File: src/rtl/rob_commit_ctrl_pkg.sv
// Shared sizing constants for the reorder-buffer commit controller.
//   ROB_DEPTH_DEF : default number of reorder entries (power of two)
//   TAG_W_DEF     : default entry tag width, log2(ROB_DEPTH_DEF)
//   REG_W         : architectural register index width
//   DATA_W        : result data width
package rob_commit_ctrl_pkg;
    localparam int unsigned ROB_DEPTH_DEF = 16;
    localparam int unsigned TAG_W_DEF     = 4;
    localparam int unsigned REG_W         = 5;
    localparam int unsigned DATA_W        = 32;
endpackage

File: src/rtl/rob_ptr_ctrl.sv
// Head/tail/occupancy bookkeeping for the reorder buffer circular queue.
// Ports:
//   clk, rst        : clock and synchronous active-high reset
//   en              : global enable; low holds all state
//   push, pop       : allocate at tail / retire at head this cycle
//   flush           : empties the queue, overriding push and pop
//   head, tail      : oldest entry / next free entry
//   full, empty     : occupancy == DEPTH / occupancy == 0
module rob_ptr_ctrl #(
    parameter int unsigned DEPTH = 16,
    parameter int unsigned TAG_W = 4
) (
    input  logic             clk,
    input  logic             rst,
    input  logic             en,
    input  logic             push,
    input  logic             pop,
    input  logic             flush,
    output logic [TAG_W-1:0] head,
    output logic [TAG_W-1:0] tail,
    output logic             full,
    output logic             empty
);
    logic [TAG_W:0] count;

    assign full  = (count == (TAG_W+1)'(DEPTH));
    assign empty = (count == '0);

    // Pointers wrap naturally because DEPTH is a power of two.
    always_ff @(posedge clk) begin
        if (rst) begin
            head  <= '0;
            tail  <= '0;
            count <= '0;
        end else if (en) begin
            if (flush) begin
                head  <= '0;
                tail  <= '0;
                count <= '0;
            end else begin
                head <= head + TAG_W'(pop);
                tail <= tail + TAG_W'(push);
                if (push && !pop)
                    count <= count + (TAG_W+1)'(1);
                else if (pop && !push)
                    count <= count - (TAG_W+1)'(1);
            end
        end
    end
endmodule

File: src/rtl/rob_commit_ctrl.sv
// Reorder buffer commit controller: allocates entries in program order,
// marks them ready from the result bus, answers operand lookups (with
// same-cycle result bypass) and retires the oldest ready entry into a
// registered register-file write.
// Ports:
//   clk_in, rst_in, rdy_in                 : clock, sync reset, global enable
//   alloc_en_in, alloc_rd_in, alloc_tag_out : allocation request / granted tag
//   full_out, empty_out                    : occupancy status
//   cdb_en_in, cdb_tag_in, cdb_value_in    : result broadcast
//   q1/q2_tag_in, q1/q2_ready_out, q1/q2_value_out : operand lookup
//   reg_en_out, reg_pos_out, reg_dest_out, reg_value_out : commit write
//   flush_in, reg_flush_out                : mispredict flush / busy-clear pulse
module rob_commit_ctrl
    import rob_commit_ctrl_pkg::*;
#(
    parameter int unsigned ROB_DEPTH = ROB_DEPTH_DEF,
    parameter int unsigned TAG_W     = TAG_W_DEF
) (
    input  logic              clk_in,
    input  logic              rst_in,
    input  logic              rdy_in,
    input  logic              alloc_en_in,
    input  logic [REG_W-1:0]  alloc_rd_in,
    output logic [TAG_W-1:0]  alloc_tag_out,
    output logic              full_out,
    output logic              empty_out,
    input  logic              cdb_en_in,
    input  logic [TAG_W-1:0]  cdb_tag_in,
    input  logic [DATA_W-1:0] cdb_value_in,
    input  logic [TAG_W-1:0]  q1_tag_in,
    input  logic [TAG_W-1:0]  q2_tag_in,
    output logic              q1_ready_out,
    output logic              q2_ready_out,
    output logic [DATA_W-1:0] q1_value_out,
    output logic [DATA_W-1:0] q2_value_out,
    output logic              reg_en_out,
    output logic [REG_W-1:0]  reg_pos_out,
    output logic [TAG_W-1:0]  reg_dest_out,
    output logic [DATA_W-1:0] reg_value_out,
    input  logic              flush_in,
    output logic              reg_flush_out
);
    logic [ROB_DEPTH-1:0] valid;
    logic [ROB_DEPTH-1:0] ready;
    logic [REG_W-1:0]     rd_q  [ROB_DEPTH];
    logic [DATA_W-1:0]    val_q [ROB_DEPTH];

    logic [TAG_W-1:0] head;
    logic [TAG_W-1:0] tail;
    logic             push;
    logic             commit;
    logic             cdb_hit;

    // Full is the pre-edge value, so a same-cycle commit never frees a slot
    // for the allocation happening on that edge.
    assign push    = alloc_en_in && !full_out;
    assign commit  = valid[head] && ready[head];
    assign cdb_hit = cdb_en_in && valid[cdb_tag_in];

    assign alloc_tag_out = tail;

    rob_ptr_ctrl #(
        .DEPTH (ROB_DEPTH),
        .TAG_W (TAG_W)
    ) u_ptr (
        .clk   (clk_in),
        .rst   (rst_in),
        .en    (rdy_in),
        .push  (push),
        .pop   (commit),
        .flush (flush_in),
        .head  (head),
        .tail  (tail),
        .full  (full_out),
        .empty (empty_out)
    );

    // Later assignments win: a commit retires the head even if the CDB also
    // targets it, and allocation only ever hits an invalid slot.
    always_ff @(posedge clk_in) begin
        if (rst_in) begin
            valid <= '0;
            ready <= '0;
        end else if (rdy_in) begin
            if (flush_in) begin
                valid <= '0;
                ready <= '0;
            end else begin
                if (cdb_hit)
                    ready[cdb_tag_in] <= 1'b1;
                if (commit) begin
                    valid[head] <= 1'b0;
                    ready[head] <= 1'b0;
                end
                if (push) begin
                    valid[tail] <= 1'b1;
                    ready[tail] <= 1'b0;
                end
            end
        end
    end

    // Payload storage is qualified by the valid bits, so it needs no reset.
    always_ff @(posedge clk_in) begin
        if (!rst_in && rdy_in && !flush_in) begin
            if (push)
                rd_q[tail] <= alloc_rd_in;
            if (cdb_hit)
                val_q[cdb_tag_in] <= cdb_value_in;
        end
    end

    always_ff @(posedge clk_in) begin
        if (rst_in) begin
            reg_en_out    <= 1'b0;
            reg_pos_out   <= '0;
            reg_dest_out  <= '0;
            reg_value_out <= '0;
            reg_flush_out <= 1'b0;
        end else if (rdy_in) begin
            if (flush_in) begin
                reg_en_out    <= 1'b0;
                reg_flush_out <= 1'b1;
            end else begin
                reg_flush_out <= 1'b0;
                reg_en_out    <= commit && (rd_q[head] != '0);
                if (commit) begin
                    reg_pos_out   <= rd_q[head];
                    reg_dest_out  <= head;
                    reg_value_out <= val_q[head];
                end
            end
        end
    end

    // The broadcast bypass takes precedence, giving the newest value.
    always_comb begin
        q1_ready_out = 1'b0;
        q1_value_out = '0;
        q2_ready_out = 1'b0;
        q2_value_out = '0;
        if (cdb_en_in && cdb_tag_in == q1_tag_in) begin
            q1_ready_out = 1'b1;
            q1_value_out = cdb_value_in;
        end else if (valid[q1_tag_in] && ready[q1_tag_in]) begin
            q1_ready_out = 1'b1;
            q1_value_out = val_q[q1_tag_in];
        end
        if (cdb_en_in && cdb_tag_in == q2_tag_in) begin
            q2_ready_out = 1'b1;
            q2_value_out = cdb_value_in;
        end else if (valid[q2_tag_in] && ready[q2_tag_in]) begin
            q2_ready_out = 1'b1;
            q2_value_out = val_q[q2_tag_in];
        end
    end
endmodule
File: config.mk
export PLATFORM = asap7
export DESIGN_NAME = rob_commit_ctrl
export DESIGN_NICKNAME = d
export VERILOG_FILES = /design/src/rtl/rob_commit_ctrl_pkg.sv /design/src/rtl/rob_ptr_ctrl.sv /design/src/rtl/rob_commit_ctrl.sv
export SDC_FILE = /design/constraint.sdc
export NUM_CORES = 1
export LEC_CHECK = 0
export ABC_AREA = 1
export BUFFER_PORTS_ARGS = -buffer_cell BUFx4_ASAP7_75t_R
export CAP_MARGIN = 10
export CORE_MARGIN = 2.5
export CORE_UTILIZATION = 47
export CORNER = TC
export CTS_BUF_LIST = BUFx4_ASAP7_75t_R BUFx8_ASAP7_75t_R
export DETAILED_ROUTE_END_ITERATION = 8
export GPL_TIMING_DRIVEN = 0
export PLACE_DENSITY = 0.62
export SLEW_MARGIN = 25
export SYNTH_ARGS = -nofsm -noshare
export SYNTH_HDL_FRONTEND = slang
export SYNTH_SLANG_ARGS = --single-unit
File: constraint.sdc
# times in ps, capacitances in fF
create_clock -name clk_in -period 766 [get_ports clk_in]
set_input_delay 38.3 -clock clk_in [delete_from_list [all_inputs] [get_ports clk_in]]
set_output_delay 38.3 -clock clk_in [all_outputs]
set_load 10 [all_outputs]
==> metrics.yaml, run 1 <==
power:
  power_mw: 2.52
  p_leak_nw: 697
  irDropWorstVdd_mv: 1.82
  p_per_area_mw_per_mm2: 3600
worst_setup_path:
  critical_path.top_delay_family: "buffers and inverters"
  arrival_ps: 507
  crit_top_cell: "BUFx2"
  crit_chain: "BUFx2, INVx1, BUFx2, AOI21x1, OR3x1, AO32x1, BUFx2, BUFx2, OAI22x1, BUFx4"
  start_kind: "input port"
  critPathMaxFanout: 10
  r2r_end: "u_ptr.count[3]$_SDFFE_PP0P_"
  cp_slowest_cell: "INVx1"
  cp-end-kind: "primary output"
  cp.required_ps: 728
  reg2reg_depth: 14
  critPathKind: "in -> out"
  slowest_delay_ps: 75
  r2r_slack_ps: 276
  crit_buf_inv: 6
  r2r_start: "u_ptr.head[1]$_SDFFE_PP0P_"
timing:
  fin_crit_sh_pct: 71.2
  hold_violations: 0
  fin_ws_ps: 220
  skew_ps: 8.66
  rsz0062_at_grt: "false"
  max_freq_mhz: 1830
  relSlewSlack_pct: 52.6
  worstMarginPinSlew_ps: 152
  tns_ps: 0
  slew_violations: 0
  period_minus_slack_ps: 546
  setup_viol: 0
  hold_slack_ps: 9.13
cells_and_area:
  layout-drive-gt1-share_pct: 20.7
  diodes: 0
  final_cell_area_um2: 699
  nets: 5936
  fin_cells: 6288
  area_growth_pct: 8.16
  postLayoutCoreUtil_pct: 51.4
synthesis:
  synthTopCellsByArea: "DFFHQNx1, AO21x1, NAND2x1"
  synth_area_leader_cell: "DFFHQNx1"
  synth_ff_type: "DFFHQNx1"
  ys_warn_count: 1
  syn-mean-instance-area_um2: 0.116
  synth_nets: 5635
  synth_cells: 5578
  post_synth_num_cell_types: 33
  synth_top_area_share_pct: 30.8
  async_reset_ff_share_pct: 0
  synth_common_cells: "AO21x1, NAND2x1, DFFHQNx1"
  synth_seq_cells: 684
  yosysMostFrequentCell: "AO21x1"
  synth_seq_area_share_pct: 30.8
  synth_area_um2: 647
place:
  placement.io_buffers: 128
  dpl.cell_count: 6047
  routabilityCongestion: 0.732
  place_ws_ps: 237
  post_dp_cell_area_um2: 670
  hpwlAfterDp_mm: 22.0
routing:
  wl_per_cell_um: 4.64
  num_vias: 60700
  drc: 0
  routed_wl_mm: 29.2
  dr.pass1.iters: 7
  ant_nets: 0
  dr.first_iter.drc_count: 1443
  vias_per_cell: 9.66
min_path:
  hold_depth: 5
  min_to: "ready[15]$_SDFFE_PP0P_"
  hold_class: "in -> reg"
  hold_start: "rdy_in"
cts:
  cts_resized: 0
  clock_sinks: 684
  clk_latency_ps: 107
  cts_setup_buffers: 0
  cts_tree: "done"
  root_buffer: "BUFx8"
  h-tree-depth: 3
  cts_buffer_depth: 3
  path_clk_slew_ps: 16
  cts_made_buffers: 89
  cts_hold_buf: 82
global_routing:
  grt_use_total_pct: 18.9
  grt-ovfl-total: 0
  grt_pass1_wl_mm: 38.1
  grt_max_degree: 13
  grt_pass1_vias: 49200
flow_run:
  max-cap-violations: 0
die:
  die_w_um: 42.1
  start_util_pct: 47.5
  rows: 136
  coreArea_mm2: 0.00136
  pin_count: 170
  dieHeight_um: 42.1
  die-area_mm2: 0.00177
status:
  status: "complete, no violations"
==> metal layers <==
layer	GRT usage, %	up-vias	wire (µm)
M2	37.5	32600	8630
M4	8.03	1351	4530
M5	11.0	117	2830
M1	-	19900	-
M7	0.888	-	164
M6	0.347	35	129
M3	36.0	6685	12900
==> worst reg2reg max path: stages, from the launching register on <==
cell	delay [ps]
DFFHQNx1	49
BUFx2	29
BUFx3	39
BUFx3	52
OAI21x1	23
AOI21x1	16
NOR2x1	20
NAND2x1	29
AOI21x1	34
FAx1	54
FAx1	38
XNOR2x2	34
XOR2x2	34
NAND2x1	10
AOI21x1	13
==> where the power goes <==
part / switching (mW) / internal (mW)
Combinational: 0.285 / 0.164
Clock: 0.430 / 0.561
Sequential: 0.00742 / 1.07
Total: 0.723 / 1.79
==> how the worst max path moves through the flow <==
stage	start	to	slack, ps	cells after the start
final	q2_tag_in[0]	q2_value_out[3]	220	10
after global routing	valid[12]$_SDFFE_PP0P_	q2_value_out[3]	208	10
after CTS	valid[12]$_SDFFE_PP0P_	q2_value_out[3]	224	10
after detailed placement	q2_tag_in[0]	q2_value_out[3]	237	10
after global placement	q2_tag_in[0]	q2_value_out[3]	235	10
after floorplan	u_ptr.head[0]$_SDFFE_PP0P_	u_ptr.count[3]$_SDFFE_PP0P_	330	16
==> cell usage in the layout, fill, tap and decap left out, drive strengths merged, types with 13 or more instances in the layout <==
cell and count:
OA21 112, AO21 1977, NOR2 123, OAI21 571
NAND2 768, DFFHQN 684, AND2 145, AOI211 13
INV 196, AOI21 82, OAI22 115, BUF 916
AND3 153, OR3 30, AND4 23
==> cells by family (layout without fill, tap and decap cells) <==
kind of cell / after synthesis / after routing / synth area share, %
simple gates: 1249 / 1249 / 17.2
fa+ha+maj: 2 / 2 / 0.0631
compound gates: 2890 / 2890 / 43.6
flops: 684 / 684 / 30.8
xor+xnor: 10 / 10 / 0.248
buf+inv: 743 / 1112 / 8.04
==> sequential cells by signal (all words and copies together), names as in the netlist, named ones only <==
name	cells
u_ptr.head	4
reg_en_out	1
rd_q	80
ready	16
reg_pos_out	5
val_q	512
u_ptr.tail	4
valid	16
reg_value_out	32
reg_dest_out	4
reg_flush_out	1
u_ptr.count	5
==> final cells by class <==
class | instances | area, µm²
buffer | 569 | 44.3
timing repair buffer | 210 | 19.0
sequential | 684 | 199
tap | 341 | 9.94
clock buffer | 137 | 22.3
inverter | 174 | 7.71
fill | 7770 | 661
multi-input combinational | 4151 | 395
clock inverter | 22 | 1.47
No activity file was read; power rests on OpenSTA's default activity.
==> inputs of run 2 (changes only) <==
--- a/config.mk
+++ b/config.mk
@@ -5,7 +5,7 @@
 export SDC_FILE = /design/constraint.sdc
 export NUM_CORES = 1
 export LEC_CHECK = 0
-export ABC_AREA = 1
+export ABC_AREA = 0
 export BUFFER_PORTS_ARGS = -buffer_cell BUFx4_ASAP7_75t_R
 export CAP_MARGIN = 10
 export CORE_MARGIN = 2.5
==> constraint.sdc (replaced) <==
# times in ps, capacitances in fF
create_clock -name clk_in -period 570 [get_ports clk_in]
set_input_delay 28.5 -clock clk_in [delete_from_list [all_inputs] [get_ports clk_in]]
set_output_delay 28.5 -clock clk_in [all_outputs]
set_load 10 [all_outputs]
==> run 2 against run 1 <==
Largest power group unchanged. Critical path depth stayed put. Area after synthesis is 1.0% higher. Clock skew is 0.82 ps lower.
==> metrics.yaml, run 2 <==
timing:
  slew_violations: 0  # unchanged
  skew_ps: 7.84  # -0.818 ps
  hold_violations: 0  # unchanged
  max_freq_mhz: 1820
  worstMarginPinSlew_ps: 131  # -21.2 ps
  setup_viol: 0  # unchanged
  period_minus_slack_ps: 549
  tns_ps: 0  # unchanged
  fin_ws_ps: 21.1  # -199 ps
  rsz0062_at_grt: "false"
  relSlewSlack_pct: 59.2  # +6.6 points
  fin_crit_sh_pct: 96.3
cts:
  cts_resized: 0  # unchanged
  cts_tree: "done"
  cts_hold_buf: 119  # +45%
  cts_setup_buffers: 0  # unchanged
  h-tree-depth: 3  # unchanged
  cts_buffer_depth: 3  # unchanged
  root_buffer: "BUFx8"
  path_clk_slew_ps: 16  # about the same
  cts_made_buffers: 87  # -2.2%
  clock_sinks: 684  # unchanged
  clk_latency_ps: 107  # about the same
power:
  p_per_area_mw_per_mm2: 5440  # +51%
  combPwrFrac_pct: 22.8  # +5.0 points
  irDropWorstVdd_mv: 2.61  # +44%
  seq_power_share_pct: 43.5  # +0.7 points
  p_sw_mw: 1.16  # +61%
  p_int_mw: 2.69  # +50%
  switching_share_pct: 30.1  # +1.4 points
  power_mw: 3.86  # +53%
  p_leak_nw: 685  # -1.7%
  clkPwrFrac_pct: 33.7  # -5.7 points
global_routing:
  grt_pass1_vias: 49400  # +0.45%
  grt_pass1_wl_mm: 37.1  # -2.7%
  grt_max_degree: 15  # +2
  grt-ovfl-total: 0  # unchanged
  grt_use_total_pct: 17.9  # -1.0 points
synthesis:
  synth_top_area_share_pct: 30.5  # -0.32 points
  synth_fa_ha_area_share_pct: 0.0625  # -0.00065 points
  synth_xor_area_share_pct: 0.123  # -0.13 points
  synth_ff_type: "DFFHQNx1"
  synth_comb_area_leader: "compound AO/OA/AOI/OAI gates"
  synth_area_um2: 653  # +1.0%
  ys_warn_count: 1  # unchanged
  async_reset_ff_share_pct: 0  # unchanged
  synth_area_leader_cell: "DFFHQNx1"
  yosysMostFrequentCell: "OA211x2"
  synth_compound_area_share_pct: 30.0  # -14 points
  synth_seq_cells: 684  # unchanged
  syn-mean-instance-area_um2: 0.113  # -2.3%
  yosys.area_share.simple_pct: 28.8  # +12 points
  post_synth_num_cell_types: 39  # +18%
  synth_cells: 5771  # +3.5%
  synth_nets: 5828  # +3.4%
  synthTopCellsByArea: "DFFHQNx1, OA211x2, NAND2x1"
  synth_common_cells: "OA211x2, NAND2x1, DFFHQNx1"
  synth_seq_area_share_pct: 30.5  # -0.32 points
routing:
  ant_nets: 0  # unchanged
  dr.pass1.iters: 6  # -1
  dr.first_iter.drc_count: 1870  # +30%
  routed_wl_mm: 28.4  # -2.7%
  wl_per_cell_um: 4.35  # -6.3%
  num_vias: 61400  # +1.2%
  drc: 0  # unchanged
  vias_per_cell: 9.42  # -2.5%
cells_and_area:
  area_growth_pct: 8.60
  nets: 6167  # +3.9%
  multiInputGateArea_um2: 385  # -2.6%
  largest_reg_flops: 512  # unchanged
  regMostFlops: "val_q"
  reg.largest.list: "val_q (512), rd_q (80), reg_value_out (32)"
  seqCellArea_um2: 199  # unchanged
  diodes: 0  # unchanged
  fillCellCount: 7825  # +0.71%
  final_common_cell: "OA211x2"
  layout-drive-gt1-share_pct: 35.5  # +15 points
  layout_common_cells: "OA211x2, NAND2x1, DFFHQNx1"
worst_setup_path:
  start_kind: "flop"
  cp-end-kind: "primary output"
  slowest_delay_ps: 51  # -24 ps
  cp_slowest_cell: "BUFx2"
  critPathKind: "reg -> out"
  crit_chain: "BUFx2, OR3x1, OA211x2, OR3x1, OA211x2, NOR3x1, BUFx2, OA21x2, AO21x1, BUFx4"
  cp.required_ps: 542  # -186 ps
  critPathMaxFanout: 10  # unchanged
  arrival_ps: 520  # +13 ps
die:
  dieHeight_um: 42.3  # +0.46%
  rows: 137  # +0.74%
  pin_count: 170  # unchanged
  start_util_pct: 47.5  # -0.066 points
  die-area_mm2: 0.00179  # +0.91%
  coreArea_mm2: 0.00138  # +1.2%
  die_w_um: 42.3  # +0.46%
place:
  hpwlAfterDp_mm: 21.3  # -3.1%
  routabilityCongestion: 0.691  # -5.6%
  place_ws_ps: 76.6  # -160 ps
  placement.io_buffers: 131  # +2.3%
status:
  status: "complete, no violations"
flow_run:
  max-cap-violations: 0  # unchanged
min_path:
  hold_class: "in -> reg"
## run 2: changes by cell type in the layout (fill, tap and decap cells not counted), moves of 32 or more
cell | previous run | this run
OA211x2 | 3 | 903
AO21x1 | 1977 | 648
AOI21x1 | 82 | 10
NOR2x1 | 105 | 604
BUFx2 | 570 | 615
NAND2x1 | 767 | 819
AO21x2 | 0 | 78
INVx1 | 168 | 494
AND3x1 | 153 | 185
AND2x2 | 145 | 81
OR3x1 | 30 | 419
OAI22x1 | 115 | 1
OAI21x1 | 571 | 58
## run 2: layer usage
metal | vias to the layer above | wire length, µm | global-route usage, %
M7 | - | 61 | 0.323
M6 | 16 | 312 | 1.43
M5 | 126 | 1460 | 5.39
M4 | 1183 | 5600 | 12.1
M3 | 6664 | 12000 | 32.4
M2 | 33000 | 8950 | 37.5
M1 | 20400 | - | -
## run 2: final cells by class
type                    count  share of cell area, %
plain buffers             593                   6.65
clock buffers             133                   2.99
clock inverters            26                  0.407
inverters                 495                   3.06
multi-input cells        3999                   54.3
flip-flops and latches    684                   28.1
well taps                 343                   1.41
repair buffers            250                   3.11
## run 2: worst max-delay path: cells and delay by family (launching register included)
family,cells,cell delay (ps)
AO/OA/AOI/OAI,4,133
buffers and inverters,3,128
AND/OR/NAND/NOR,3,100
flip-flops,1,47
## run 2: final timing paths
path / from / to / slack (ps) / cells after the start
max reg2reg: u_ptr.head[3]$_SDFFE_PP0P_ / u_ptr.count[3]$_SDFFE_PP0P_ / 56 / 12
min reg2reg: ready[4]$_SDFFE_PP0P_ / ready[4]$_SDFFE_PP0P_ / 61 / 1
max: valid[1]$_SDFFE_PP0P_ / q1_value_out[18] / 21 / 10
min: cdb_value_in[10] / val_q[14][10]$_DFFE_PP_ / 10 / 4
## run 2: cells by family (layout without fill, tap and decap cells)
logic type      after synthesis  in the layout
xor+xnor                      5              5
flops                       684            684
buf+inv                    1088           1497
simple gates               2144           2144
fa+ha+maj                     2              2
compound gates             1848           1848
## run 2: power groups by stage
stage	logic (mW)	registers [mW]	clock network, mW
global placement	0.832	1.72	0
CTS	0.855	1.68	1.29
global route	0.893	1.68	1.35
finish	0.880	1.68	1.30
detailed placement	0.835	1.72	0
floorplan	0.660	1.70	0
## run 2: per-stage QoR
| stage | area, µm² | hold slack (ps) | utilization, % | instances |
|---|---|---|---|---|
| global placement | 677 | 59.8 | 49.2 | 6245 |
| finish | 710 | 9.55 | 51.6 | 6523 |
| global route | 710 | 3.85 | 51.6 | 6523 |
| CTS | 710 | 0.102 | 51.6 | 6523 |
| detailed placement | 677 | 59.6 | 49.2 | 6245 |
| floorplan | 653 | 36.7 | - | 5771 |
==> inputs of run 3 (changes only) <==
--- a/config.mk
+++ b/config.mk
@@ -5,7 +5,7 @@
 export SDC_FILE = /design/constraint.sdc
 export NUM_CORES = 1
 export LEC_CHECK = 0
-export ABC_AREA = 0
+export ABC_AREA = 1
 export BUFFER_PORTS_ARGS = -buffer_cell BUFx4_ASAP7_75t_R
 export CAP_MARGIN = 10
 export CORE_MARGIN = 2.5
@@ -15,6 +15,7 @@
 export DETAILED_ROUTE_END_ITERATION = 8
 export GPL_TIMING_DRIVEN = 0
 export PLACE_DENSITY = 0.62
+export REMOVE_ABC_BUFFERS = 1
 export SLEW_MARGIN = 25
 export SYNTH_ARGS = -nofsm -noshare
 export SYNTH_HDL_FRONTEND = slang
==> run 3 against run 2 <==
Global-route usage fell by 4.8 points. Clock-buffer cell count rose by 10. Worst hold slack improved by 2.2 ps. Power fell by 13%. Fmax fell by 3.5%. Sequential power fell by 14%. First-iteration DRC count fell by 41%. Combinational power fell by 36%. Critical path type is now in -> out. Largest cell class unchanged. Largest power group unchanged.
==> metrics.yaml, run 3 (same netlist as run 1, synthesis figures left out) <==
cts:
  clk_latency_ps: 103  # -4 ps
  cts_made_buffers: 87  # unchanged
  cts_tree: "done"
  path_clk_slew_ps: 14  # -2 ps
  clock_sinks: 684  # unchanged
  root_buffer: "BUFx8"
  h-tree-depth: 3  # unchanged
  cts_buffer_depth: 3  # unchanged
global_routing:
  grt-ovfl-total: 0  # unchanged
  grt_util_m3_pct: 26.7  # -5.7 points
  grt_max_degree: 94  # +79
  grt_pass1_wl_mm: 28.7  # -23%
  grt_use_m4_pct: 3.78  # -8.3 points
  grt_use_m2_pct: 31.1  # -6.4 points
  grt_use_total_pct: 13.1  # -4.8 points
  grt_pass1_vias: 45900  # -7.2%
  top_usage_layer: "M2"
routing:
  ant_nets: 0  # unchanged
  vias_per_cell: 9.03  # -4.1%
  wl_per_cell_um: 3.39  # -22%
  drc: 0  # unchanged
  dr.first_iter.drc_count: 1097  # -41%
  routed_wl_mm: 20.2  # -29%
  dr.pass1.iters: 6  # unchanged
  num_vias: 53700  # -13%
worst_setup_path:
  critPathKind: "in -> out"
  crit_chain: "BUFx6f, BUFx24, INVx5, BUFx16f, AO21x1, AO21x1, AND3x1, NOR2x1, AO32x2, BUFx12, OAI22x1, BUFx4"
  slowest_delay_ps: 64  # +13 ps
  cp.required_ps: 542  # about the same
  critical_path.top_delay_family: "buffers and inverters"
  cp-end-kind: "primary output"
  crit_buf_inv: 6  # +3
  crit_top_cell: "AO21x1"
  cp_slowest_cell: "AO32x2"
  critPathMaxFanout: 44  # +34
  arrival_ps: 540  # +20 ps
  start_kind: "input port"
cells_and_area:
  diodes: 0  # unchanged
  regMostFlops: "val_q"
  fin_cells: 5943  # -8.9%
  layout_common_cells: "AO21x1, NAND2x1, DFFHQNx1"
  area_growth_pct: 10.2
  layout-drive-gt1-share_pct: 16.3  # -19 points
  fillCellCount: 7198  # -8.0%
  final_common_cell: "AO21x1"
  nets: 5591  # -9.3%
  largest_reg_flops: 512  # unchanged
  reg.largest.list: "val_q (512), rd_q (80), reg_value_out (32)"
min_path:
  hold_class: "in -> reg"
power:
  power_mw: 3.35  # -13%
  p_leak_nw: 766  # +12%
  irDropWorstVdd_mv: 2.07  # -21%
  p_per_area_mw_per_mm2: 4700  # -14%
die:
  coreArea_mm2: 0.00136  # -1.2%
  die-area_mm2: 0.00177  # -0.91%
  die_w_um: 42.1  # -0.45%
  dieHeight_um: 42.1  # -0.45%
  rows: 136  # -0.73%
  pin_count: 170  # unchanged
  start_util_pct: 47.5  # +0.066 points
timing:
  hold_violations: 0  # unchanged
  max_freq_mhz: 1760  # -3.5%
  slew_violations: 0  # unchanged
  period_minus_slack_ps: 569  # +19.9 ps
  relSlewSlack_pct: 25.5  # -34 points
  setup_viol: 0  # unchanged
  worstMarginPinSlew_ps: 238  # +108 ps
  fin_crit_sh_pct: 99.8  # +3.5 points
  skew_ps: 9.07  # +1.22 ps
  rsz0062_at_grt: "false"
place:
  dpl.cell_count: 5682  # -9.0%
  routabilityCongestion: 0.560  # -19%
  placement.io_buffers: 169  # +29%
  hpwlAfterDp_mm: 12.7  # -40%
status:
  status: "complete, no violations"
flow_run:
  max-cap-violations: 0  # unchanged
-- run 3: layout make-up --
type / count / area (µm²) / share of cell area (%)
timing repair inverter: 2 / 0.233 / 0.0327
clock inverter: 14 / 1.18 / 0.166
tap: 341 / 9.94 / 1.40
sequential: 684 / 200 / 28.0
inverter: 174 / 9.07 / 1.27
clock buffer: 143 / 23.2 / 3.26
multi-input combinational: 4151 / 396 / 55.5
timing repair buffer: 434 / 73.6 / 10.3
-- run 3: worst paths after layout --
| kind | startpoint | end | slack, ps | cells past startpoint |
|---|---|---|---|---|
| setup / recovery | q2_tag_in[1] | q2_value_out[6] | 1 | 12 |
| hold / removal | rdy_in | ready[5]$_SDFFE_PP0P_ | 12 | 5 |
| setup reg to reg | u_ptr.head[1]$_SDFFE_PP0P_ | reg_value_out[1]$_SDFFE_PP0P_ | 18 | 15 |
| hold reg to reg | val_q[8][17]$_DFFE_PP_ | val_q[8][17]$_DFFE_PP_ | 56 | 1 |
-- run 3: per-stage QoR --
stage               area [µm²]  utilization [%]  hold WS [ps]  setup TNS (ps)  worst slack, ps
floorplan                  602                -          23.2         -190189            -1520
global placement           630             46.3          55.8         -575529            -3164
detailed placement         677             49.8          56.3          -46183             -137
CTS                        710             52.2         0.531               0            0.655
global route               712             52.4          3.51               0             1.41
finish                     712             52.4          11.8               0             1.21
-- run 3: routing by layer --
metal / up-vias / routed length [µm]
M1: 19200 / -
M7: - / 0
M5: 4 / 432
M3: 4382 / 9730
M6: 2 / 2
M2: 29600 / 7250
M4: 392 / 2760
-- run 3: what timing repair did --
action	CTS	global route
pin swaps	3	2
setup buffers	5	8
endpoints found under the setup margin	133	108
resized for setup	21	14
hold endpoints to repair	611	0
cloned	4	3
hold buffers	82	0
-- run 3: worst min-delay path, delay by kind of cell --
family,cells,cell delay (ps)
simple gates,1,27
buf+inv,2,46
compound gates,2,20
-- run 3: where the power goes --
part | total (mW) | internal, mW | switching (mW)
sequential | 1.45 | 1.44 | 0.00916
clock | 1.33 | 0.780 | 0.554
combinational | 0.567 | 0.241 | 0.325
